The PDK used here is IHP SG13G2 with a modified .lib file: the timing, capacitance and power values were changed, while the .lef, .gds and wire RC files are unchanged. All results below are for the modified .lib, and differ from what the original PDK gives.

### src/rtl/uart_tx_arbiter.sv
`default_nettype none
// +--------------------------------------------------------------------------+
// | Module      : uart_tx_arbiter                                            |
// | Description : Round-robin arbiter sharing one UART transmitter between   |
// |               NREQ requesters. Launches the winning word into the UART,  |
// |               follows uart_busy until the frame ends, then inserts an    |
// |               inter-frame gap before arbitrating again. A missing busy   |
// |               response after launch raises a one-cycle err_timeout.      |
// | Options     : `define UART_ARB_PRIO0_EN gives requester 0 fixed highest  |
// |               priority; the other requesters stay round-robin.           |
// | Revision    : 1.0 - initial release                                      |
// +--------------------------------------------------------------------------+
module uart_tx_arbiter #(
    parameter int DEPTH        = 5,
    parameter int NREQ         = 4,
    parameter int GAP          = 2,
    parameter int BUSY_TIMEOUT = 4
) (
    input  logic                     clk,
    input  logic                     rst,
    input  logic [NREQ-1:0]          req,
    input  logic [NREQ*DEPTH-1:0]    req_data,
    output logic [NREQ-1:0]          ack,
    input  logic                     uart_busy,
    output logic                     uart_enable,
    output logic [DEPTH-1:0]         uart_data,
    output logic [$clog2(NREQ)-1:0]  owner,
    output logic                     active,
    output logic                     err_timeout
);

    localparam int c_OW      = $clog2(NREQ);
    localparam int c_CNT_MAX = (GAP > BUSY_TIMEOUT) ? GAP : BUSY_TIMEOUT;
    localparam int c_CNT_W   = $clog2(c_CNT_MAX + 1);

    localparam logic [c_CNT_W-1:0] c_TO_LAST  = c_CNT_W'(BUSY_TIMEOUT - 1);
    localparam logic [c_CNT_W-1:0] c_GAP_LAST = c_CNT_W'((GAP > 0) ? (GAP - 1) : 0);
    localparam logic [NREQ-1:0]    c_ONE      = NREQ'(1);
    localparam logic [c_OW-1:0]    c_OWN_RST  = c_OW'(NREQ - 1);

    localparam logic [1:0] c_IDLE      = 2'd0;
    localparam logic [1:0] c_WAIT_BUSY = 2'd1;
    localparam logic [1:0] c_WAIT_DONE = 2'd2;
    localparam logic [1:0] c_GAP       = 2'd3;

    // State after a finished or abandoned frame: skip GAP entirely when it is zero
    localparam logic [1:0] c_POST_FRAME = (GAP == 0) ? c_IDLE : c_GAP;

    logic [1:0]         r_state;
    logic [c_CNT_W-1:0] r_cnt;
    logic [NREQ-1:0]    r_ack;
    logic               r_uart_enable;
    logic [DEPTH-1:0]   r_uart_data;
    logic [c_OW-1:0]    r_owner;
    logic               r_err_timeout;

    logic [c_OW:0]      w_pick;
    logic               w_found;
    logic [c_OW-1:0]    w_idx;
    logic               w_upd_owner;
    logic [DEPTH-1:0]   w_word;

    // First set bit of r searching upward from last+1 with wrap; returns {found, index}
    function automatic logic [c_OW:0] rr_pick(input logic [NREQ-1:0] r,
                                              input logic [c_OW-1:0] last);
        logic [c_OW:0] w_res;
        int            w_pos;
        w_res = '0;
        for (int k = 1; k <= NREQ; k++) begin
            w_pos = int'(last) + k;
            if (w_pos >= NREQ) begin
                w_pos = w_pos - NREQ;
            end
            if (!w_res[c_OW] && (((r >> w_pos) & c_ONE) != '0)) begin
                w_res = {1'b1, c_OW'(w_pos)};
            end
        end
        return w_res;
    endfunction

    // Grant selection for the IDLE sample
    always_comb begin
        w_found     = 1'b0;
        w_idx       = '0;
        w_upd_owner = 1'b1;
`ifdef UART_ARB_PRIO0_EN
        // Requester 0 pre-empts the rotation and leaves the rotation pointer alone
        w_pick = rr_pick({req[NREQ-1:1], 1'b0}, r_owner);
        if (req[0]) begin
            w_found     = 1'b1;
            w_idx       = '0;
            w_upd_owner = 1'b0;
        end else begin
            w_found = w_pick[c_OW];
            w_idx   = w_pick[c_OW-1:0];
        end
`else
        w_pick  = rr_pick(req, r_owner);
        w_found = w_pick[c_OW];
        w_idx   = w_pick[c_OW-1:0];
`endif
    end

    // Word of the selected requester
    assign w_word = DEPTH'(req_data >> (int'(w_idx) * DEPTH));

    // Arbitration / frame-tracking FSM with registered pulses
    always_ff @(posedge clk) begin
        if (rst) begin
            r_state       <= c_IDLE;
            r_cnt         <= '0;
            r_ack         <= '0;
            r_uart_enable <= 1'b0;
            r_uart_data   <= '0;
            r_owner       <= c_OWN_RST;
            r_err_timeout <= 1'b0;
        end else begin
            r_ack         <= '0;
            r_uart_enable <= 1'b0;
            r_err_timeout <= 1'b0;
            case (r_state)
                c_IDLE: begin
                    if (w_found) begin
                        r_uart_data   <= w_word;
                        r_ack         <= c_ONE << w_idx;
                        r_uart_enable <= 1'b1;
                        r_cnt         <= '0;
                        r_state       <= c_WAIT_BUSY;
                        if (w_upd_owner) begin
                            r_owner <= w_idx;
                        end
                    end
                end
                c_WAIT_BUSY: begin
                    // busy seen during the launch cycle itself is stale, so ignore it
                    if (uart_busy && !r_uart_enable) begin
                        r_state <= c_WAIT_DONE;
                    end else if (r_cnt == c_TO_LAST) begin
                        r_err_timeout <= 1'b1;
                        r_cnt         <= '0;
                        r_state       <= c_POST_FRAME;
                    end else begin
                        r_cnt <= r_cnt + 1'b1;
                    end
                end
                c_WAIT_DONE: begin
                    if (!uart_busy) begin
                        r_cnt   <= '0;
                        r_state <= c_POST_FRAME;
                    end
                end
                c_GAP: begin
                    if (r_cnt == c_GAP_LAST) begin
                        r_cnt   <= '0;
                        r_state <= c_IDLE;
                    end else begin
                        r_cnt <= r_cnt + 1'b1;
                    end
                end
                default: begin
                    r_cnt   <= '0;
                    r_state <= c_IDLE;
                end
            endcase
        end
    end

    assign ack         = r_ack;
    assign uart_enable = r_uart_enable;
    assign uart_data   = r_uart_data;
    assign owner       = r_owner;
    assign err_timeout = r_err_timeout;
    assign active      = (r_state != c_IDLE);

endmodule
`default_nettype wire

### config.mk
export PLATFORM = ihp-sg13g2
export DESIGN_NAME = uart_tx_arbiter
export DESIGN_NICKNAME = d
export VERILOG_FILES = /design/src/rtl/uart_tx_arbiter.sv
export SDC_FILE = /design/constraint.sdc
export NUM_CORES = 1
export LEC_CHECK = 0
export ABC_AREA = 1
export ABC_CLOCK_PERIOD_IN_PS = 1820
export CAP_MARGIN = 20
export CORE_AREA = 20 20 83 86
export CTS_CLUSTER_DIAMETER = 60
export DETAILED_ROUTE_END_ITERATION = 6
export DIE_AREA = 0 0 103 106
export DONT_BUFFER_PORTS = 1
export GPL_ROUTABILITY_DRIVEN = 0
export LIB_FILES = /design/modified/sg13g2_stdcell_typ_1p20V_25C.lib
export PLACE_DENSITY = 0.88
export SETUP_SLACK_MARGIN = 0.4
export SYNTH_ARGS = -nofsm -noshare
export SYNTH_HDL_FRONTEND = slang
export SYNTH_SLANG_ARGS = --single-unit
### constraint.sdc
create_clock -name clk -period 1.82 [get_ports clk]
set_input_delay 0.273 -clock clk [delete_from_list [all_inputs] [get_ports clk]]
set_output_delay 0.273 -clock clk [all_outputs]
set_load 0.03 [all_outputs]
### ihp-sg13g2_excerpts/config.mk
# From ihp-sg13g2/config.mk (excerpt)
# The design's config.mk overrides what is set with ?=.
export DONT_USE_CELLS += \
sg13g2_lgcp_1 \
sg13g2_sighold \
sg13g2_slgcp_1 \
sg13g2_dfrbp_2
export IO_PLACER_V ?= Metal2
export IO_PLACER_H ?= Metal3
export CORE_MARGIN ?= 17.5
export PLACE_DENSITY ?= 0.65
export MIN_ROUTING_LAYER    ?= Metal2
export MAX_ROUTING_LAYER    ?= Metal5
### ihp-sg13g2_excerpts/tech.lef
# From ihp-sg13g2/lef/sg13g2_tech.lef (excerpt)
LAYER Metal2
  TYPE ROUTING ;
  DIRECTION VERTICAL ;
  PITCH 0.48 ;
  WIDTH 0.20 ;
END Metal2
LAYER Metal3
  TYPE ROUTING ;
  DIRECTION HORIZONTAL ;
  PITCH 0.42 ;
  WIDTH 0.20 ;
END Metal3
LAYER Metal4
  TYPE ROUTING ;
  DIRECTION VERTICAL ;
  PITCH 0.48 ;
  WIDTH 0.20 ;
END Metal4
LAYER Metal5
  TYPE ROUTING ;
  DIRECTION HORIZONTAL ;
  PITCH 0.42 ;
  WIDTH 0.20 ;
END Metal5
# From ihp-sg13g2/lef/sg13g2_stdcell.lef (excerpt)
SITE CoreSite
  CLASS CORE ;
  SIZE 0.48 BY 3.78 ;
END CoreSite
### ihp-sg13g2_excerpts/setRC.tcl
# From ihp-sg13g2/setRC.tcl (excerpt)
# kohm/um and pF/um, for estimates until the routed wires are extracted.
set_layer_rc -layer Metal2 -resistance 2.53519E-03 -capacitance 1.69121E-04
set_layer_rc -layer Metal3 -resistance 1.54329E-03 -capacitance 1.82832E-04
set_layer_rc -layer Metal4 -resistance 6.31424E-04 -capacitance 1.66454E-04
set_layer_rc -layer Metal5 -resistance 6.84051E-04 -capacitance 8.57431E-05
set_wire_rc -signal -resistance 2.07259E-03 -capacitance 1.73072E-04
set_wire_rc -clock -resistance 2.48603E-03 -capacitance 1.44812E-04
### ihp-sg13g2_excerpts/modified/cells.lib
/* Modified .lib (not the original IHP SG13G2 values) */
/* Excerpt of the modified library that the flow read. It holds, for a selection of cell families,
   the type with the most total area after synthesis (run 1). Some cells of the worst setup path
   after layout (run 1) are included. Delay tables are given for some arcs of that path, cut to the
   rows and columns near its slews and loads. Further tables are examples, with their first few
   index points only. Everything else is left out. */
/* /design/modified/sg13g2_stdcell_typ_1p20V_25C.lib (modified) */
library (sg13g2_stdcell_typ_1p20V_25C) {
  delay_model : table_lookup;
  capacitive_load_unit (1,pf);
  leakage_power_unit : "1pW";
  time_unit : "1ns";
  voltage_unit : "1V";
  nom_voltage : 1.2;
  power_lut_template (POWER_7x7ds1) {
    variable_1 : input_transition_time;
    variable_2 : total_output_net_capacitance;
  }
  lu_table_template (TIMING_DELAY_7x7ds1) {
    variable_1 : input_net_transition;
    variable_2 : total_output_net_capacitance;
  }
  power_lut_template (passive_POWER_7x1ds1) {
    variable_1 : input_transition_time;
  }
  cell (sg13g2_a21oi_1) {
    area : 9.072;
    cell_leakage_power : 160.268;
    pin (Y) {
      direction : "output";
      function : "!((A1*A2)+B1)";
      timing () {
        related_pin : "A1";
        timing_sense : negative_unate;
        timing_type : combinational;
        cell_rise (TIMING_DELAY_7x7ds1) {
          index_1 ("0.0186, 0.0966");
          index_2 ("0.001, 0.0234, 0.039");
          values ( \
            "0.0497248, 0.189425, 0.28486", \
            "0.0770067, 0.223832, 0.319716" \
          );
        }
      }
      internal_power () {
        related_pin : "B1";
        rise_power (POWER_7x7ds1) {
          index_1 ("0.0186, 0.0966");
          index_2 ("0.001, 0.0234, 0.039");
          values ( \
            "0.00156539, 0.00187772, 0.00184891", \
            "0.0015239, 0.00170401, 0.00173753" \
          );
        }
      }
    }
    pin (A1) {
      direction : "input";
      capacitance : 0.00268239;
      rise_capacitance : 0.00265747;
      fall_capacitance : 0.00270731;
    }
    pin (A2) {
      direction : "input";
      capacitance : 0.00271405;
      rise_capacitance : 0.00275528;
      fall_capacitance : 0.00267281;
    }
    pin (B1) {
      direction : "input";
      capacitance : 0.00256168;
      rise_capacitance : 0.00262443;
      fall_capacitance : 0.00249893;
    }
  }
  cell (sg13g2_and3_1) {
    area : 12.7008;
    cell_leakage_power : 186.261;
    pin (X) {
      direction : "output";
      function : "(A*B*C)";
      timing () {
        related_pin : "A";
        timing_sense : positive_unate;
        timing_type : combinational;
        cell_rise (TIMING_DELAY_7x7ds1) {
          index_1 ("0.0186, 0.0966");
          index_2 ("0.001, 0.0234, 0.039");
          values ( \
            "0.0746173, 0.137372, 0.173861", \
            "0.101011, 0.164189, 0.200917" \
          );
        }
      }
    }
    pin (A) {
      direction : "input";
      capacitance : 0.00296679;
      rise_capacitance : 0.00295846;
      fall_capacitance : 0.00297511;
    }
    pin (B) {
      direction : "input";
      capacitance : 0.00294186;
      rise_capacitance : 0.00299114;
      fall_capacitance : 0.00289258;
    }
    pin (C) {
      direction : "input";
      capacitance : 0.0029513;
      rise_capacitance : 0.00301463;
      fall_capacitance : 0.00288797;
    }
  }
  cell (sg13g2_buf_1) {
    area : 7.2576;
    pin (X) {
      direction : "output";
      function : "A";
      timing () {
        related_pin : "A";
        timing_sense : positive_unate;
        timing_type : combinational;
        cell_fall (TIMING_DELAY_7x7ds1) {
          index_1 ("0.0186, 0.0966");
          index_2 ("0.039, 0.0648");
          values ( \
            "0.0913754, 0.128108", \
            "0.113334, 0.150096" \
          );
        }
      }
    }
    pin (A) {
      direction : "input";
      capacitance : 0.00219549;
      rise_capacitance : 0.00222395;
      fall_capacitance : 0.00216703;
    }
  }
  cell (sg13g2_buf_8) {
    area : 23.5872;
    cell_leakage_power : 969.766;
    pin (X) {
      direction : "output";
      function : "A";
    }
    pin (A) {
      direction : "input";
      capacitance : 0.00830881;
      rise_capacitance : 0.00844758;
      fall_capacitance : 0.00817004;
    }
  }
  cell (sg13g2_dfrbpq_1) {
    area : 48.9888;
    cell_leakage_power : 464.57;
    pin (Q) {
      direction : "output";
      function : "IQ";
    }
    pin (CLK) {
      direction : "input";
      capacitance : 0.00218805;
      rise_capacitance : 0.00234579;
      fall_capacitance : 0.00200402;
      internal_power () {
        rise_power (passive_POWER_7x1ds1) {
          index_1 ("0.0186, 0.0966, 0.174");
          values ( \
            "0.00607574, 0.00586328, 0.00587779" \
          );
        }
      }
    }
    pin (D) {
      direction : "input";
      capacitance : 0.0011215;
      rise_capacitance : 0.00111353;
      fall_capacitance : 0.00112948;
    }
    pin (RESET_B) {
      direction : "input";
      capacitance : 0.00401846;
      rise_capacitance : 0.00402631;
      fall_capacitance : 0.00401192;
    }
    ff (IQ,IQN) {
      clear : "RESET_B'";
      clocked_on : "CLK";
      next_state : "D";
    }
  }
  cell (sg13g2_dfrbpq_2) {
    area : 50.8032;
    pin (Q) {
      direction : "output";
      function : "IQ";
      timing () {
        related_pin : "CLK";
        timing_sense : non_unate;
        timing_type : rising_edge;
        cell_rise (TIMING_DELAY_7x7ds1) {
          index_1 ("0.0186, 0.0966");
          index_2 ("0.0468, 0.078, 0.1296, 0.216");
          values ( \
            "0.205751, 0.243211, 0.304794, 0.407751", \
            "0.238035, 0.275467, 0.337131, 0.440087" \
          );
        }
      }
    }
    pin (CLK) {
      direction : "input";
      capacitance : 0.00219546;
      rise_capacitance : 0.00235347;
      fall_capacitance : 0.00201111;
    }
    pin (D) {
      direction : "input";
      capacitance : 0.00112439;
      rise_capacitance : 0.00111653;
      fall_capacitance : 0.00113226;
    }
    pin (RESET_B) {
      direction : "input";
      capacitance : 0.00405327;
      rise_capacitance : 0.00406145;
      fall_capacitance : 0.00404645;
    }
    ff (IQ,IQN) {
      clear : "RESET_B'";
      clocked_on : "CLK";
      next_state : "D";
    }
  }
  cell (sg13g2_inv_1) {
    area : 5.4432;
    cell_leakage_power : 52.2927;
    pin (Y) {
      direction : "output";
      function : "!(A)";
    }
    pin (A) {
      direction : "input";
      capacitance : 0.0029248;
      rise_capacitance : 0.00297758;
      fall_capacitance : 0.00287202;
    }
  }
  cell (sg13g2_inv_2) {
    area : 7.2576;
    pin (Y) {
      direction : "output";
      function : "!(A)";
      timing () {
        related_pin : "A";
        timing_sense : negative_unate;
        timing_type : combinational;
        cell_rise (TIMING_DELAY_7x7ds1) {
          index_1 ("0.0186, 0.0966");
          index_2 ("0.001, 0.0468");
          values ( \
            "0.0132325, 0.0623836", \
            "0.024911, 0.0937698" \
          );
        }
      }
    }
    pin (A) {
      direction : "input";
      capacitance : 0.00578838;
      rise_capacitance : 0.00589193;
      fall_capacitance : 0.00568482;
    }
  }
  cell (sg13g2_nand2_1) {
    area : 7.2576;
    cell_leakage_power : 67.4338;
    pin (Y) {
      direction : "output";
      function : "!(A*B)";
      timing () {
        related_pin : "A";
        timing_sense : negative_unate;
        timing_type : combinational;
        cell_fall (TIMING_DELAY_7x7ds1) {
          index_1 ("0.0186, 0.0966, 0.174");
          index_2 ("0.001, 0.0234, 0.039");
          values ( \
            "0.0283403, 0.116693, 0.17661", \
            "0.0497553, 0.155663, 0.216366", \
            "0.0618263, 0.189126, 0.253979" \
          );
        }
      }
    }
    pin (A) {
      direction : "input";
      capacitance : 0.00320338;
      rise_capacitance : 0.00324968;
      fall_capacitance : 0.00315708;
    }
    pin (B) {
      direction : "input";
      capacitance : 0.00330571;
      rise_capacitance : 0.00343659;
      fall_capacitance : 0.00317482;
    }
  }
  cell (sg13g2_nor2_2) {
    area : 10.8864;
    cell_leakage_power : 162.544;
    pin (Y) {
      direction : "output";
      function : "!(A+B)";
      timing () {
        related_pin : "B";
        timing_sense : negative_unate;
        timing_type : combinational;
        cell_fall (TIMING_DELAY_7x7ds1) {
          index_1 ("0.0966, 0.174");
          index_2 ("0.001, 0.0234");
          values ( \
            "0.0332246, 0.0748628", \
            "0.0417803, 0.097063" \
          );
        }
      }
      internal_power () {
        related_pin : "B";
        rise_power (POWER_7x7ds1) {
          index_1 ("0.0186, 0.0966");
          index_2 ("0.001, 0.0234, 0.039");
          values ( \
            "0.00344718, 0.00410284, 0.00418326", \
            "0.00340802, 0.0036415, 0.00373291" \
          );
        }
      }
    }
    pin (A) {
      direction : "input";
      capacitance : 0.00452659;
      rise_capacitance : 0.00449093;
      fall_capacitance : 0.00456225;
    }
    pin (B) {
      direction : "input";
      capacitance : 0.00437137;
      rise_capacitance : 0.00448587;
      fall_capacitance : 0.00425686;
    }
  }
  cell (sg13g2_o21ai_1) {
    area : 9.072;
    cell_leakage_power : 167.165;
    pin (Y) {
      direction : "output";
      function : "!((A1+A2)*B1)";
      timing () {
        related_pin : "A1";
        timing_sense : negative_unate;
        timing_type : combinational;
        cell_rise (TIMING_DELAY_7x7ds1) {
          index_1 ("0.0186, 0.0966");
          index_2 ("0.001, 0.0234, 0.039");
          values ( \
            "0.0561469, 0.187847, 0.278027", \
            "0.0800926, 0.215067, 0.305484" \
          );
        }
      }
    }
    pin (A1) {
      direction : "input";
      capacitance : 0.00370871;
      rise_capacitance : 0.0038106;
      fall_capacitance : 0.00360681;
    }
    pin (A2) {
      direction : "input";
      capacitance : 0.00367466;
      rise_capacitance : 0.00388029;
      fall_capacitance : 0.00346903;
    }
    pin (B1) {
      direction : "input";
      capacitance : 0.00353059;
      rise_capacitance : 0.00362958;
      fall_capacitance : 0.0034316;
    }
  }
  cell (sg13g2_tiehi) {
    area : 7.2576;
    cell_leakage_power : 99.8737;
    pin (L_HI) {
      direction : "output";
      function : "1";
    }
  }
  cell (sg13g2_xor2_1) {
    area : 14.5152;
    cell_leakage_power : 234.718;
    pin (X) {
      direction : "output";
      function : "(A^B)";
      timing () {
        related_pin : "A";
        timing_sense : non_unate;
        timing_type : combinational;
        cell_rise (TIMING_DELAY_7x7ds1) {
          index_1 ("0.0186, 0.0966");
          index_2 ("0.001, 0.0234, 0.039");
          values ( \
            "0.0364102, 0.118214, 0.17424", \
            "0.0541506, 0.138736, 0.194945" \
          );
        }
      }
    }
    pin (A) {
      direction : "input";
      capacitance : 0.00528565;
      rise_capacitance : 0.00534856;
      fall_capacitance : 0.00522273;
    }
    pin (B) {
      direction : "input";
      capacitance : 0.00472476;
      rise_capacitance : 0.00479943;
      fall_capacitance : 0.00465009;
    }
  }
}
(results with the modified .lib)
* Word level (Yosys, flattened, before mapping)
Index checks and enable logic that the tools add are counted.
** Cells by class
- Add/subtract/negate cells :: 9
- Order comparisons :: 4
- Mux-type cells :: 22
- Reduce and logical (&&, ||, !) cells :: 16
- Eq/ne operators :: 10
- Shifts and indexed selects :: 6
- Bitwise gates (word level) :: 3
- Multipliers :: 1
** Operators with widths (count)
- $mux W32 :: 4
- $shr A4 B32 Y1 :: 4
- $mux W3 :: 9
- $shr A20 B5 Y5 :: 1
- $pmux W3 S4 :: 1
- $sub A3 B3 Y4 const B :: 3
- $mux W2 :: 5
- $ge A3 B3 Y1 const B :: 3
- $ne A2 B2 Y1 const B :: 4
- $pmux W2 S4 :: 1
- $add A2 B2 Y3 const B :: 2
- $reduce_or A3 Y1 :: 2
- $mul A2 B3 Y5 const B :: 1
- $sub A4 B3 Y5 const B :: 1
- $add A2 B3 Y4 const B :: 1
- $eq A2 B2 Y1 const B :: 2
- $ge A4 B3 Y1 const B :: 1
- $logic_and A1 B1 Y1 :: 4
- $logic_not A1 Y1 :: 4
- $reduce_and A4 Y1 :: 1
- $shl A1 B2 Y4 const A :: 1
- $add A2 B1 Y3 const B :: 1
- $add A3 B1 Y3 const B :: 1
- $eq A3 B1 Y1 const B :: 1
- 10 further kinds :: 13
** Storage, ports and cells
- Bits in registers :: 18
- Word-level logic and storage cells :: 78
- Input port bits :: 27

* Logic depth before layout (Yosys ltp)
Gate-level depths: netlist (run 1).
- Depth in word-level cells :: 16
- Gate-level depth with buffers :: 15
- Depth with buffers taken out :: 14

* Worst setup path after synthesis (run 1)
Ideal clock, no wire load.
- Path type :: register to register
- Start point :: register r_owner[0] (netlist: owner[0])
- End point :: register r_uart_data[0] (netlist: uart_data[0])
- Cell stages (with the launch flop) :: 13
- Data required time :: 1719 ps
- Path slack :: 746 ps
- Library setup time :: 101 ps
- Buffers on the path :: 1
- Data arrival time :: 974 ps
- Cell sequence :: dfrbpq_1 -> nor2_2 -> nor2_2 -> nor2b_2 -> nor2_2 -> nor2_1 -> nor3_2 -> nor2_2 -> buf_8 -> nor2_2 -> nor3_1 -> nor3_2 -> nor2b_2
** Between the ends
- Word-level cells in the longest chain between the ends :: 16
- Elaborated cells on any way between the ends :: 33
- Those cells by class :: add/sub: 8; mul: 1; order compare: 4; shift: 5; mux: 8; reduce/logical: 7
** Ends and longest elaborated chain
- from (decl) :: line 54 : logic [c_OW-1:0] r_owner;
- from (signal assigned) :: line 115 : r_owner <= c_OWN_RST;
- from (signal assigned) :: line 130 : r_owner <= w_idx;
- $add A2 B1 Y3 :: line 70 : w_pos = int'(last) + k;
- $sub A3 B3 Y4 / $ge A3 B3 Y1 (equally long branches) :: line 72, 71
- $mux W32 :: line 71 : if (w_pos >= NREQ) begin
- $shr A4 B32 Y1 :: line 74 : if (!w_res[c_OW] && (((r >> w_pos) & c_ONE) != '0)) begin
- $mux W3 :: line 74
- $logic_not A1 Y1 :: line 74
- $logic_and A1 B1 Y1 :: line 74
- $mux W3 :: line 74
- $logic_not A1 Y1 :: line 74
- $logic_and A1 B1 Y1 :: line 74
- $mux W3 :: line 74
- $logic_not A1 Y1 :: line 74
- $logic_and A1 B1 Y1 :: line 74
- $mux W3 (*) :: line 74
- $mul A2 B3 Y5 :: line 105 : assign w_word = DEPTH'(req_data >> (int'(w_idx) * DEPTH));
- $shr A20 B5 Y5 :: line 105
- to (signal assigned) :: line 124 : r_uart_data <= w_word;
- to (decl) :: line 53 : logic [DEPTH-1:0] r_uart_data;
Mark *: on every way between the ends. The rest lies on a longest branch, timed or not.
A chain may end at the register's enable or synchronous reset.

* Worst setup path after layout (run 1)
- Start point :: register r_owner[0] (netlist: owner[0])
- End point :: register r_uart_data[4] (netlist: uart_data[4])
The elaborated chain is that of the path after synthesis.

* Cells and area after synthesis (run 1), for the excerpt's cell types
** Instances and area
- dfrbpq_1 :: count 18, total area 881.8 sq um
- nor2_2 :: count 23, total area 250.4 sq um
- a21oi_1 :: count 13, total area 117.9 sq um
- inv_1 :: count 20, total area 108.9 sq um
- nand2_1 :: count 12, total area 87.1 sq um
- buf_8 :: count 1, total area 23.6 sq um
- inv_2 :: count 2, total area 14.5 sq um
- xor2_1 :: count 1, total area 14.5 sq um
- and3_1 :: count 1, total area 12.7 sq um
- o21ai_1 :: count 1, total area 9.1 sq um
- buf_1 :: count 1, total area 7.3 sq um
- tiehi :: count 1, total area 7.3 sq um
- types not in the excerpt (14) :: count 75, total area 780.1 sq um
- total :: count 169, total area 2315.1 sq um

* Worst setup path after layout (run 1), arc by arc
Extracted parasitics: loads include the wires, and delays are computed at the effective capacitance, not at the whole load.
** Start of the path
- Path type :: register to register
- Clock arrival at the launching flip-flop :: 0.1080 ns
** Arc by arc
- dfrbpq_2 :: arc CLK->Q, edges rise->rise, wire delay to the input 0.0000 ns, slew at the input 0.0303 ns, fanout 8, load 0.0882 pF, cell delay 0.2597 ns, arrival at the output 0.3678 ns
- nor2_1 :: arc A->Y, edges rise->fall, wire delay to the input 0.0006 ns, slew at the input 0.1586 ns, fanout 1, load 0.0076 pF, cell delay 0.0768 ns, arrival at the output 0.4451 ns
- nor2_2 :: arc A->Y, edges fall->rise, wire delay to the input 0.0001 ns, slew at the input 0.0498 ns, fanout 2, load 0.0103 pF, cell delay 0.0667 ns, arrival at the output 0.5119 ns
- nand2_1 :: arc A->Y, edges rise->fall, wire delay to the input 0.0001 ns, slew at the input 0.0517 ns, fanout 2, load 0.0069 pF, cell delay 0.0626 ns, arrival at the output 0.5746 ns
- nand2_1 :: arc A->Y, edges fall->rise, wire delay to the input 0.0000 ns, slew at the input 0.0512 ns, fanout 2, load 0.0074 pF, cell delay 0.0491 ns, arrival at the output 0.6238 ns
- nor2_1 :: arc B->Y, edges rise->fall, wire delay to the input 0.0001 ns, slew at the input 0.0445 ns, fanout 1, load 0.0076 pF, cell delay 0.0402 ns, arrival at the output 0.6641 ns
- nor3_2 :: arc B->Y, edges fall->rise, wire delay to the input 0.0001 ns, slew at the input 0.0363 ns, fanout 6, load 0.0251 pF, cell delay 0.1533 ns, arrival at the output 0.8174 ns
- nor2_2 :: arc B->Y, edges rise->fall, wire delay to the input 0.0005 ns, slew at the input 0.1595 ns, fanout 4, load 0.0189 pF, cell delay 0.0822 ns, arrival at the output 0.9002 ns
- buf_1 :: arc A->X, edges fall->fall, wire delay to the input 0.0001 ns, slew at the input 0.0580 ns, fanout 8, load 0.0444 pF, cell delay 0.1096 ns, arrival at the output 1.0098 ns
- inv_2 :: arc A->Y, edges fall->rise, wire delay to the input 0.0007 ns, slew at the input 0.0910 ns, fanout 2, load 0.0059 pF, cell delay 0.0312 ns, arrival at the output 1.0418 ns
- buf_1 :: arc A->X, edges rise->rise, wire delay to the input 0.0000 ns, slew at the input 0.0240 ns, fanout 8, load 0.0269 pF, cell delay 0.0815 ns, arrival at the output 1.1233 ns
- nor2_1 :: arc B->Y, edges rise->fall, wire delay to the input 0.0002 ns, slew at the input 0.0740 ns, fanout 1, load 0.0074 pF, cell delay 0.0489 ns, arrival at the output 1.1724 ns
- nor3_2 :: arc C->Y, edges fall->rise, wire delay to the input 0.0001 ns, slew at the input 0.0337 ns, fanout 1, load 0.0069 pF, cell delay 0.0669 ns, arrival at the output 1.2395 ns
- nor3_2 :: arc C->Y, edges rise->fall, wire delay to the input 0.0001 ns, slew at the input 0.0694 ns, fanout 1, load 0.0070 pF, cell delay 0.0386 ns, arrival at the output 1.2782 ns
- nor2b_2 :: arc A->Y, edges fall->rise, wire delay to the input 0.0001 ns, slew at the input 0.0398 ns, fanout 1, load 0.0019 pF, cell delay 0.0337 ns, arrival at the output 1.3119 ns
** At the end point
- Data arrival time :: 1.3120 ns
- Data required time :: 1.8293 ns
- Path slack :: 0.5174 ns

(results with the modified .lib)
==> impl.org, run 1 <==
** Timing
- Worst Skew :: between 0.005 and 0.006 ns
- Period minus WS final :: 1.303 ns
- Based on the critical path, the design can be clocked at up to roughly 770 MHz.
- Sum Neg Setup Slack :: 0 ns
- Setup violations remaining at the end of the flow were counted as 0.
- The final critical path takes up between 70% and 80% of the cycle.
- For the pin with the worst max-slew slack, the measured transition is 0.1883 ns.
- Setup repair after global routing missed its margin :: false
- The max-fanout violation count came to 0.
- The number of hold-slack violations in the final timing report came to 0.
- The max-slew violation total from the final report was 0.
- Tightest slew margin relative to the limit :: 92.49%
- Final hold analysis gives a worst-case slack of 0.2126 ns.

** Yosys
- After synthesis, flip-flops and latches occupy around two fifths of the total area.
- Counting every instance in the synthesized netlist gives approximately 170.
- Synthesis-stage register bit count :: 18
- Cell Area, Synth :: roughly 0.0023 mm²
- Each instance of the synthesized netlist takes up on average about 14 µm².
- For this run, the number of Yosys warnings is 1.
- In this run, distinct cell masters in the synthesized netlist total 26.

** Final layout
- At the end of the flow, the number of nets in the layout was 220.
- Growth of design area from synthesis to finish :: 6.975%
- Filler cell count :: about 200
- In the final layout, the multi-input gates occupy about 0.0012 mm².
- Most frequent cells in the layout :: 23 x nor2_2, 20 x nor2_1, 20 x inv_1
- Final antenna diode count :: 0
- The library cell used most frequently in the layout, excluding fill and tap cells, is nor2_2.
- Excluding fillers, the count of instances in the completed layout stands at ~190.
- Layout cell share with drive strength beyond 1 :: between 20 and 30%
- Sequential Area :: between 800 and 900 µm²

** CTS
- For this design, the sink count on the clock tree is 18.
- Clock tree from TritonCTS :: built
- Clock-pin slew was measured on the worst setup and hold paths at 0.03 ns.
- Cts bufs inserted :: 5
- Longest Clk Path Bufs :: 2
- The tree is rooted in a buf_2.
- Deepest level of the CTS H-tree :: 2
- For the worst-skew pair, the clock arrives at the later sink with an insertion delay of roughly 0.11 ns.

** Floorplanning
- Core ar. :: ~0.0038 mm²
- Floorplan die area :: between 0.01 and 0.015 mm²
- Row cnt :: 16
- Once the floorplan was initialized, standard cells occupied about three fifths of the core.
- During tapcell insertion the tool placed 0 well taps.
- The die is between 100 and 150 µm wide.
- Vertical die dimension :: roughly 110 µm
- For this design the top-level I/O count stands at between 40 and 50.

** Detailed routing
- After detailed routing, the wire length on Metal2 is approximately 2.3 mm.
- After detailed routing, the average wire length per cell comes to between 20 and 25 µm.
- The routed layout has 1095 vias.
- Number of detailed-routing iterations run before antenna repair :: 4
- The routed design uses about 130 µm of Metal4 wire.
- After the first detailed-routing iteration, the DRC count stood at around 130.
- After detailed routing, the number of remaining DRC violations is 0.
- Average via count per standard cell :: 5.674
- Total length of routed Metal3 wires :: ~1.9 mm
- In this run the remaining antenna-violating nets after routing total 0.
- Final wirelength :: approximately 4.3 mm

** Global routing
- Wire length of the first global-routing pass :: about 6.8 mm
- The total overflow left after global routing is 0.
- The initial antenna violation count came to 0.
- Maximum number of pins on one net before global-route repair :: 14
- Via count of the first global-routing pass :: about 1100
- Global routing used 5.818% of the available tracks across all layers.

** Power and ir drop
- Flop pwr share :: between 30 and 40%
- Clock share of power :: around 7%
- Switching power as a share of total power :: between 50% and 60%
- The internal power of the cells totals 753.7 µW.
- Combinational share of power :: a little under three fifths
- The completed layout was analyzed and its total power is 1586 µW.
- In this run the power density over the cells is 640.5 mW/mm².
- Switching power :: between 800 and 900 µW
- VDD sags by at most around 8000 µV.
- Leakage :: ~0.13 µW

** Run
- Max-cap violations in this run came to 0.

** Setup path
- Biggest fanout along the worst timing path :: 8
- The critical path goes through nor2_1 -> nor2_2 -> nand2_1 -> nand2_1 -> nor2_1 -> nor3_2 -> nor2_2 -> buf_1 -> inv_2 -> buf_1 -> nor2_1 -> nor3_2 -> nor3_2 -> nor2b_2.
- At the worst endpoint, the arrival time is roughly 1.3 ns.
- The worst setup path is launched from a register.
- The critical path is of the reg -> reg type.
- Slowest-stage cell, CP :: dfrbpq_2
- Maximum cell stage delay along the critical path :: approximately 0.26 ns
- STA puts the critical path data required time at roughly 1.8 ns.
- Nature of the critical path endpoint :: register

** Placed design
- Estimated wirelength of the detail-placed design :: about 3.7 mm
- Port buffer count :: 0
- Inst Count DP :: approximately 190

** Min path
- The min-delay analysis places its worst path in the category in -> reg.

** Outcome
- The flow ran to the end, and the final reports show no timing, DRC or antenna violations.
==> cell families (layout without fill, tap and decap cells) <==
kind of cell	after synthesis	count (layout)	synth area share, %
AND/OR/NAND/NOR	106	106	46.08
buffers and inverters	27	34	8.464
flip-flops	18	18	38.09
AO/OA/AOI/OAI	16	16	6.423
other	1	18	0.3135
XOR/XNOR	1	1	0.6270
==> registers in the layout, summed over array words and instances (netlist names) <==
signal / cells
r_state: 2
owner: 2
uart_enable: 1
err_timeout: 1
ack: 4
uart_data: 5
r_cnt: 3
==> routing by layer <==
layer   up-vias  track usage (%)  share of wire, %
Metal1      582                -                 -
Metal2      484            15.82                53
Metal3       29            8.427                44
Metal4        0           0.1839               3.1
Metal5        -                0                 0
==> path summary, 6_finish.rpt <==
| kind | startpoint | to | slack, ns | cells after the start |
|---|---|---|---|---|
| setup reg to reg | owner[0] | uart_data[4] | 0.52 | 14 |
| hold / removal | rst | r_cnt[1] | 0.21 | 1 |
| hold reg to reg | r_cnt[1] | r_cnt[1] | 0.27 | 2 |
| setup / recovery | owner[0] | uart_data[4] | 0.52 | 14 |
==> per-stage QoR <==
stage / cell area (µm²) / utilization (%) / setup WS (ns)
CTS: 2473 / 65.53 / 0.4064
global route: 2477 / 65.63 / 0.4034
detailed placement: 2413 / 63.94 / 0.4252
global placement: 2413 / 63.94 / 0.5105
finish: 2477 / 65.63 / 0.5174
floorplan: 2439 / - / 0.7457
==> timing repair <==
action,in CTS,in global routing
hold buffers,0,0
gates resized for setup,0,2
setup buffers,0,0
endpoints found under the setup margin,0,10
==> power by group through the flow <==
stage	logic, µW	clock network [µW]	registers, µW
after global placement	832	0	579
after global routing	1010	133	591
after detailed placement	886	0	583
after floorplan	756	0	549
final	898	112	576
after CTS	893	119	580
==> Yosys cell counts <==
| master | n | area, µm² |
|---|---|---|
| buf_1 | 1 | 7.258 |
| and3_1 | 1 | 12.70 |
| nand2_1 | 12 | 87.09 |
| buf_4 | 1 | 14.52 |
| xor2_1 | 1 | 14.52 |
| nor3_1 | 19 | 172.4 |
| inv_1 | 20 | 108.9 |
| and2_2 | 1 | 10.89 |
| nand3_1 | 2 | 18.14 |
| tiehi | 1 | 7.258 |
| inv_8 | 1 | 18.14 |
| buf_2 | 1 | 9.072 |
| nor4_1 | 1 | 10.89 |
| nor2b_1 | 5 | 45.36 |
| nor2b_2 | 7 | 88.91 |
| nand2b_1 | 2 | 18.14 |
| nor2_1 | 20 | 145.2 |
| o21ai_1 | 1 | 9.072 |
| nor2_2 | 23 | 250.4 |
| inv_2 | 2 | 14.52 |
| a22oi_1 | 2 | 21.70 |
| a21oi_1 | 13 | 117.9 |
| nor3_2 | 12 | 196.0 |
| dfrbpq_1 | 18 | 881.8 |
| nand2_2 | 1 | 10.89 |
| buf_8 | 1 | 23.59 |
==> cell type report <==
type	instances	area share [%]
clock buffer	7	2.418
inverter	23	5.714
timing repair buffer	4	1.172
tie	18	5.275
multi-input combinational	123	49.67
sequential	18	35.75
==> critical path: cells and delay by family (launching register included) <==
family / cells / cell delay (ns)
and+or+nand+nor: 11 / 0.72
DFF: 1 / 0.26
buffers and inverters: 3 / 0.22
No activity file was read; power rests on OpenSTA's default activity.
==> run 2, diff against run 1 <==
- ABC_CLOCK_PERIOD_IN_PS: 1820 -> 1360
- clock period: 1.82 -> 1.36 ns (I/O delays scaled with it)
(results with the modified .lib)
==> run 2 against run 1 <==
  * Setup slack got worse by 0.28 ns
  * Sequential cell count unchanged
  * Largest cell class unchanged
  * Register-to-register slack got worse by 0.28 ns
  * Global-route usage increased by 1.2 points
  * First-iteration DRC count decreased by 35%
  * Critical path type unchanged
  * Via count increased by 20%
  * Utilization increased by 13 points
==> impl.org, run 2 (same netlist as run 1, synthesis figures left out) <==
** Outcome
- Status :: finished clean

** Floorplanning
- Row cnt :: 16
- Taps Inserted :: 0
- Vertical die dimension :: 106 µm
- The die covers 0.01092 mm².
- In this run the count of I/O pins placed on the die edge is 41.
- Core ar. :: between 0.003 and 0.004 mm²
- For this configuration, the core starts out at a cell density of slightly above 60%.
- The die is between 100 and 150 µm wide.

** Setup path
- Most common cell type on the critical path :: nor2_2
- The critical path is of the reg -> reg type.
- STA puts the critical path data arrival time at roughly 1.1 ns.
- In this run the critical register-to-register path is launched from owner[0].
- Data required time of the critical path :: 1.37 ns
- The number of cells on the worst reg-to-reg path is 12.
- The largest individual stage delay along the critical path comes from the cell dfrbpq_2.
- The worst register-to-register path ends at r_state[0].
- STA classifies the critical path startpoint as a register.
- The critical path starts at owner[0].
- Maximum cell stage delay along the critical path :: around 0.26 ns
- Biggest fanout along the worst timing path :: 8
- In this run the register-to-register setup slack is roughly 0.24 ns.
- STA classifies the critical path endpoint as a register.
- CP Cell Sequence :: nor2_2 -> nor2_2 -> nor2_2 -> buf_1 -> nand3_1 -> buf_2 -> nor2_2 -> buf_2 -> nor4_2 -> nand2_1 -> nand2_1 -> a21oi_2

** Final layout
- Of the cells placed in the final design, the portion with a size suffix greater than 1 is between 40 and 50%.
- In the final design database the tool counted roughly 250 nets.
- Most common cell after layout, fill and taps aside :: nor2_2
- The number of antenna diodes in the final layout is 0.
- From synthesis to final layout, the design area changed by 28.06%.
- Filler cell count :: approximately 160
- The register with the most flip-flops in the layout has 5 of them.
- Most frequent cells in the layout :: 35 x nor2_2, 21 x nor3_2, 20 x buf_1

** CTS
- After clock tree synthesis, the flow added hold-fix buffers numbering 0.
- CTS saw 18 sinks.
- Clock-pin slew was measured on the worst setup and hold paths at about 0.030 ns.
- Insertion delay to the later sink of the worst-skew pair :: 0.11 ns
- In this run the number of H-tree levels came out at 2.
- The tree is rooted in a buf_2.
- The longest clock path from root to sink contains 2 buffers.
- TritonCTS built the clock tree.
- Cts bufs inserted :: 5

** Timing
- Counting I/O delays and the setup requirement, the final critical path takes between 1 and 1.5 ns.
- Worst Skew :: between 0.006 and 0.007 ns
- The max-slew violation total from the final report is 0.
- Highest Clock Rate :: 891.6 MHz
- The max-fanout violation count is 0.
- Setup repair after global routing could not meet its margin everywhere.
- Tightest slew margin relative to the limit :: 93.36%
- After layout, the worst path uses 82.47% of the clock period.
- For the pin with the worst max-slew slack, the measured transition is between 0.15 and 0.2 ns.
- In the final timing run, aggregate negative setup slack is 0 ns.
- The worst path meets setup with 0.2385 ns of slack.
- Fin. Hold Viols :: 0
- Count of endpoints failing setup in the final report :: 0
- Final hold analysis gives a worst-case slack of 0.1393 ns.

** Run
- Across the run, the number of max-cap violations was 0.

** Detailed routing
- Violation count after the first detailed-route iteration :: 82
- Dividing the detail-routed via count by the number of cells gives 5.888.
- After detailed routing, the number of remaining DRC violations is 0.
- DR WL/cell :: 24.54 µm
- Number of detailed-routing iterations run before antenna repair :: 4
- Routed via count :: between 1000 and 1500
- Final wirelength :: around 5.5 mm
- The detail route stage leaves a number of antenna-violating nets equal to 0.

** Global routing
- Across every metal layer, demand over resource in global routing totals approximately 7%.
- Maximum number of pins on one net before global-route repair :: 14
- Via count of the first global-routing pass :: approximately 1300
- Number of antenna violations at the first check in global routing :: 0
- The first global-routing pass estimated 8.301 mm of wire.
- The total overflow left after global routing is 0.

** Placed design
- Port buffer count :: 0
- After legalization and detailed placement, the total HPWL measured 3.822 mm.
- OpenSTA, run right after detailed placement, puts the worst setup slack at about 0.18 ns.

** Min path
- Worst-case hold path end point :: r_state[0]
- In this run the most critical hold path is launched from rst.
- Along the worst hold path, the cell count comes to 1.
- Worst min-delay path class :: in -> reg
run 2: cell count changes in the layout (fill, tap and decap cells not counted), sizes merged:
cell  before  now
buf       11   41
run 2: how the worst max path moves through the flow:
stage | slack, ns | end
floorplan | 0.39 | uart_data[0]
global placement | 0.26 | uart_data[0]
detailed placement | 0.18 | uart_data[1]
CTS | 0.29 | uart_data[1]
global route | 0.17 | uart_data[0]
finish | 0.24 | r_state[0]
run 2: critical path: cells and delay by family, from the launching register on:
kind,cells,cell delay [ns]
and+or+nand+nor,8,0.56
AOI/OAI and AO/OA,1,0.06
buffers and inverters,3,0.14
DFF,1,0.26
run 2: metal layers:
| metal | up-vias | wire [µm] | GRT usage (%) |
|---|---|---|---|
| Metal5 | - | 0 | 0 |
| Metal4 | 0 | 282 | 0.1839 |
| Metal3 | 58 | 2160 | 9.743 |
| Metal2 | 612 | 3030 | 19.63 |
| Metal1 | 643 | - | - |
run 2: final cells by class:
class / instances / area [µm²] / area share (%)
Clock buffer: 8 / 67.13 / 2.264
Inverter: 23 / 159.7 / 5.386
Timing Repair Buffer: 33 / 312.1 / 10.53
Multi-Input combinational cell: 123 / 1410 / 47.55
Sequential cell: 18 / 885.4 / 29.87
Tie cell: 18 / 130.6 / 4.406
run 2: timing repair:
item / CTS / global route
gates resized for setup: 44 / 9
setup buffers: 20 / 9
pin swaps: 24 / 22
hold endpoints to repair: 0 / 0
endpoints found under the setup margin: 16 / 16
run 2: per-stage QoR:
stage	utilization [%]	instances	area, µm²
4_1_cts	75.58	214	2852
3_3_place_gp	64.13	186	2420
5_1_grt	78.56	223	2965
3_5_place_dp	64.13	186	2420
6_report	78.56	223	2965
2_1_floorplan	-	186	2446
Power of run 2 is left out: the tool's default activity adds up to more than one toggle a clock period on the data nets, which glitch-free logic cannot reach.
==> run 3, diff against run 2 <==
- ABC_AREA: 1 -> 0
- ABC_CLOCK_PERIOD_IN_PS: 1360 -> 1100
- PLACE_DENSITY: 0.88 -> 0.76
- clock period: 1.36 -> 1.1 ns (I/O delays scaled with it)
(results with the modified .lib)
==> run 3 against run 2 <==
  * Synthesized cell count shrank 31%
  * Utilization shrank 13 points
  * Hold slack lost 0.043 ns
  * Cell count shrank 20%
  * First-iteration DRC count grew 37%
  * Critical path depth shrank 4
  * Register-to-register slack lost 0.07 ns
  * Largest cell class unchanged
==> impl.org, run 3 <==
** Outcome
- The run finished with clean final reports.

** Yosys
- After synthesis, the mean cell area works out to about 16 µm².
- Synthesis-stage register bit count :: 18
- Number of distinct library cells after synthesis :: 27
- Cell Area, Synth :: ~0.0019 mm²
- Most instantiated library cell after synthesis :: dfrbpq_1
- dfrbpq_1 takes more of the synthesized area than any other cell.
- For this run, the number of Yosys warnings is 1.
- The cell count after synthesis came out at between 100 and 150.
- Synth Flop Type :: dfrbpq_1
- For this run, the register share of the synthesized area comes to between 40 and 50%.
- Portion of synthesized cell area occupied by the leading cell type :: a little under half
- Cell types with the largest area share after synthesis :: dfrbpq_1 47%, mux2_1 8.6%, nor2_1 5.0%
- By count the netlist is led by 18 x dfrbpq_1, 13 x nor2_1, 12 x nand2_1, 10 x o21ai_1.

** Timing
- The max-slew violation total from the final report was 0.
- Setup repair after global routing could not meet its margin everywhere.
- Tightest slew margin relative to the limit :: 94.03%
- Highest Clock Rate :: around 1100 MHz
- The number of hold-slack violations in the final timing report is 0.
- Final worst path period share :: 85.08%
- Sum Neg Setup Slack :: 0 ns
- Setup violations remaining at the end of the flow were counted as 0.
- For the final database, setup skew stands at around 0.0027 ns.
- Slew of the pin with the lowest slew margin :: approximately 0.15 ns
- Number of max-fanout violations in the final report :: 0
- The clock period could shrink to a little over 0.9 ns.

** Final layout
- Number of standard cells in the layout, taps in and fillers out :: between 150 and 200
- Largest register FFs :: 5
- Layout cell share with drive strength beyond 1 :: a little over a quarter
- The final layout contains between 200 and 250 nets.
- The library cell used most frequently in the layout, excluding fill and tap cells, is buf_1.
- In the final layout, the multi-input gates occupy ~990 µm².
- Leaving out fill and tap cells, the most frequent cells in the layout are 31 x buf_1, 18 x tiehi, 16 x buf_2.
- Final cell utilization of the core :: 65.96%
- Summing all flip-flop and latch instances after layout gives a little under 900 µm².
- Growth of design area from synthesis to finish :: 31.67%
- Final antenna diode count :: 0
- Filler cell count :: 204

** Placed design
- Estimated wirelength of the detail-placed design :: 2.997 mm
- Including well taps, the total number of placed cells is 137.
- The count of buffers added on input and output ports is 0.

** Floorplanning
- The initialized floorplan defines 16 standard-cell rows.
- Floorplan die width :: just over 100 µm
- Initial Utilization :: 50.10%
- Vertical die dimension :: between 100 and 150 µm
- Floorplan die area :: 0.01092 mm²
- Taps Inserted :: 0
- # IOs :: between 40 and 50
- Core ar. :: roughly 0.0038 mm²

** Power and ir drop
- In this run the power density over the cells is around 470 mW/mm².
- The worst-case IR drop observed on VDD is roughly 6500 µV.
- For this design the static power due to leakage is ~0.14 µW.
- Overall power consumption after layout is estimated at between 1000 and 1500 µW.

** Setup path
- CP arrival :: ~0.95 ns
- The slowest stage of the critical path belongs to the cell dfrbpq_2.
- STA puts the critical path data required time at roughly 1.1 ns.
- Crit-path leading delay family :: compound AO/OA/AOI/OAI gates
- The number of buffers and inverters on the critical path is 2.
- Counting buffers and inverters, the worst setup path is 8 cells deep.
- Cells on worst reg2reg path :: 8
- The setup path with the least slack is of type reg -> reg.
- STA classifies the critical path startpoint as a register.
- Biggest fanout along the worst timing path :: 7
- Maximum cell stage delay along the critical path :: between 0.15 and 0.2 ns
- Nature of the critical path endpoint :: register
- R2R setup slack :: 0.16 ns
- Walking the worst path, the cells encountered are mux2_1 -> a22oi_1 -> o21ai_1 -> buf_2 -> buf_8 -> mux2_1 -> a22oi_1 -> o21ai_1.

** Global routing
- The total overflow left after global routing is 0.
- Wire length of the first global-routing pass :: around 6.7 mm
- Via count of the first global-routing pass :: 974
- Maximum number of pins on one net before global-route repair :: 15
- Global routing consumed, over all layers together, under 10% of the routing resources.
- The initial antenna violation count is 0.

** CTS
- Clock tree from TritonCTS :: built
- Clock-pin slew was measured on the worst setup and hold paths at around 0.03 ns.
- Cts bufs inserted :: 5
- Longest Clk Path Bufs :: 2
- Insertion delay to the later sink of the worst-skew pair :: 0.12 ns
- Number of sinks driven by the clock tree :: 18
- Hold repair after CTS inserted 0 buffers.
- Cell at the root of the clock tree :: buf_2
- Deepest level of the CTS H-tree :: 2

** Detailed routing
- Violation count after the first detailed-route iteration :: ~110
- Number of detailed-routing iterations run before antenna repair :: 4
- ANT nets after route :: 0
- Average via count per standard cell :: 5.635
- After detailed routing, the average wire length per cell comes to approximately 25 µm.
- Routed via count :: about 1000
- Count of unresolved DRC violations after routing :: 0
- Final wirelength :: 4.423 mm

** Min path
- The min-delay analysis places its worst path in the category in -> reg.
- Cell count of the worst hold path :: 1

** Run
- Across the run, the number of max-cap violations was 0.
-- run 3: path summary, 6_finish.rpt --
kind	startpoint	to
setup / recovery	owner[1]	uart_data[4]
hold reg to reg	r_cnt[2]	r_cnt[2]
hold / removal	rst	r_state[1]
setup reg to reg	owner[1]	uart_data[4]
-- run 3: final cells by class --
type	count	share of cell area (%)
inverters	6	1.312
clock buffers	8	2.697
flip-flops and latches	18	35.79
multi-input cells	86	39.94
tie cells	18	5.248
repair buffers	42	15.01
-- run 3: power by group --
group | switching (µW) | internal [µW]
sequential | 78.3 | 536
combinational | 185 | 151
clock | 141 | 71.6
-- run 3: kinds of logic (layout without fill, tap and decap cells) --
kind of cell / count (synthesis) / after routing / share of synthesized area [%]
and+or+nand+nor: 45 / 45 / 20.35
DFF: 18 / 18 / 46.65
muxes: 11 / 11 / 11.71
other: 1 / 18 / 0.3839
buffers and inverters: 11 / 56 / 4.799
AOI/OAI and AO/OA: 30 / 30 / 16.11
-- run 3: per-layer routing --
layer   up-vias  part of all wire (%)  routed length [µm]  global-route usage, %
Metal3       47                    38                1677                  8.032
Metal5        -                     0                   0                      0
Metal4        0                   6.0                 264                 0.1379
Metal1      524                     -                   -                      -
Metal2      432                    56                2481                  16.55
-- run 3: per-stage QoR --
stage / setup slack, ns / instance area, µm² / hold WS [ns]
floorplan: 0.1775 / 2043 / 0.2161
global placement: 0.1381 / 2043 / 0.2217
detailed placement: 0.06424 / 2043 / 0.2230
CTS: 0.1765 / 2361 / 0.09780
global route: 0.09616 / 2489 / 0.09325
finish: 0.1641 / 2489 / 0.09662
-- run 3: what timing repair did --
item                       in CTS  in global routing
pin swaps                      16                  6
gates resized for setup        17                 16
setup endpoints to repair      17                 19
setup buffers                  25                  8
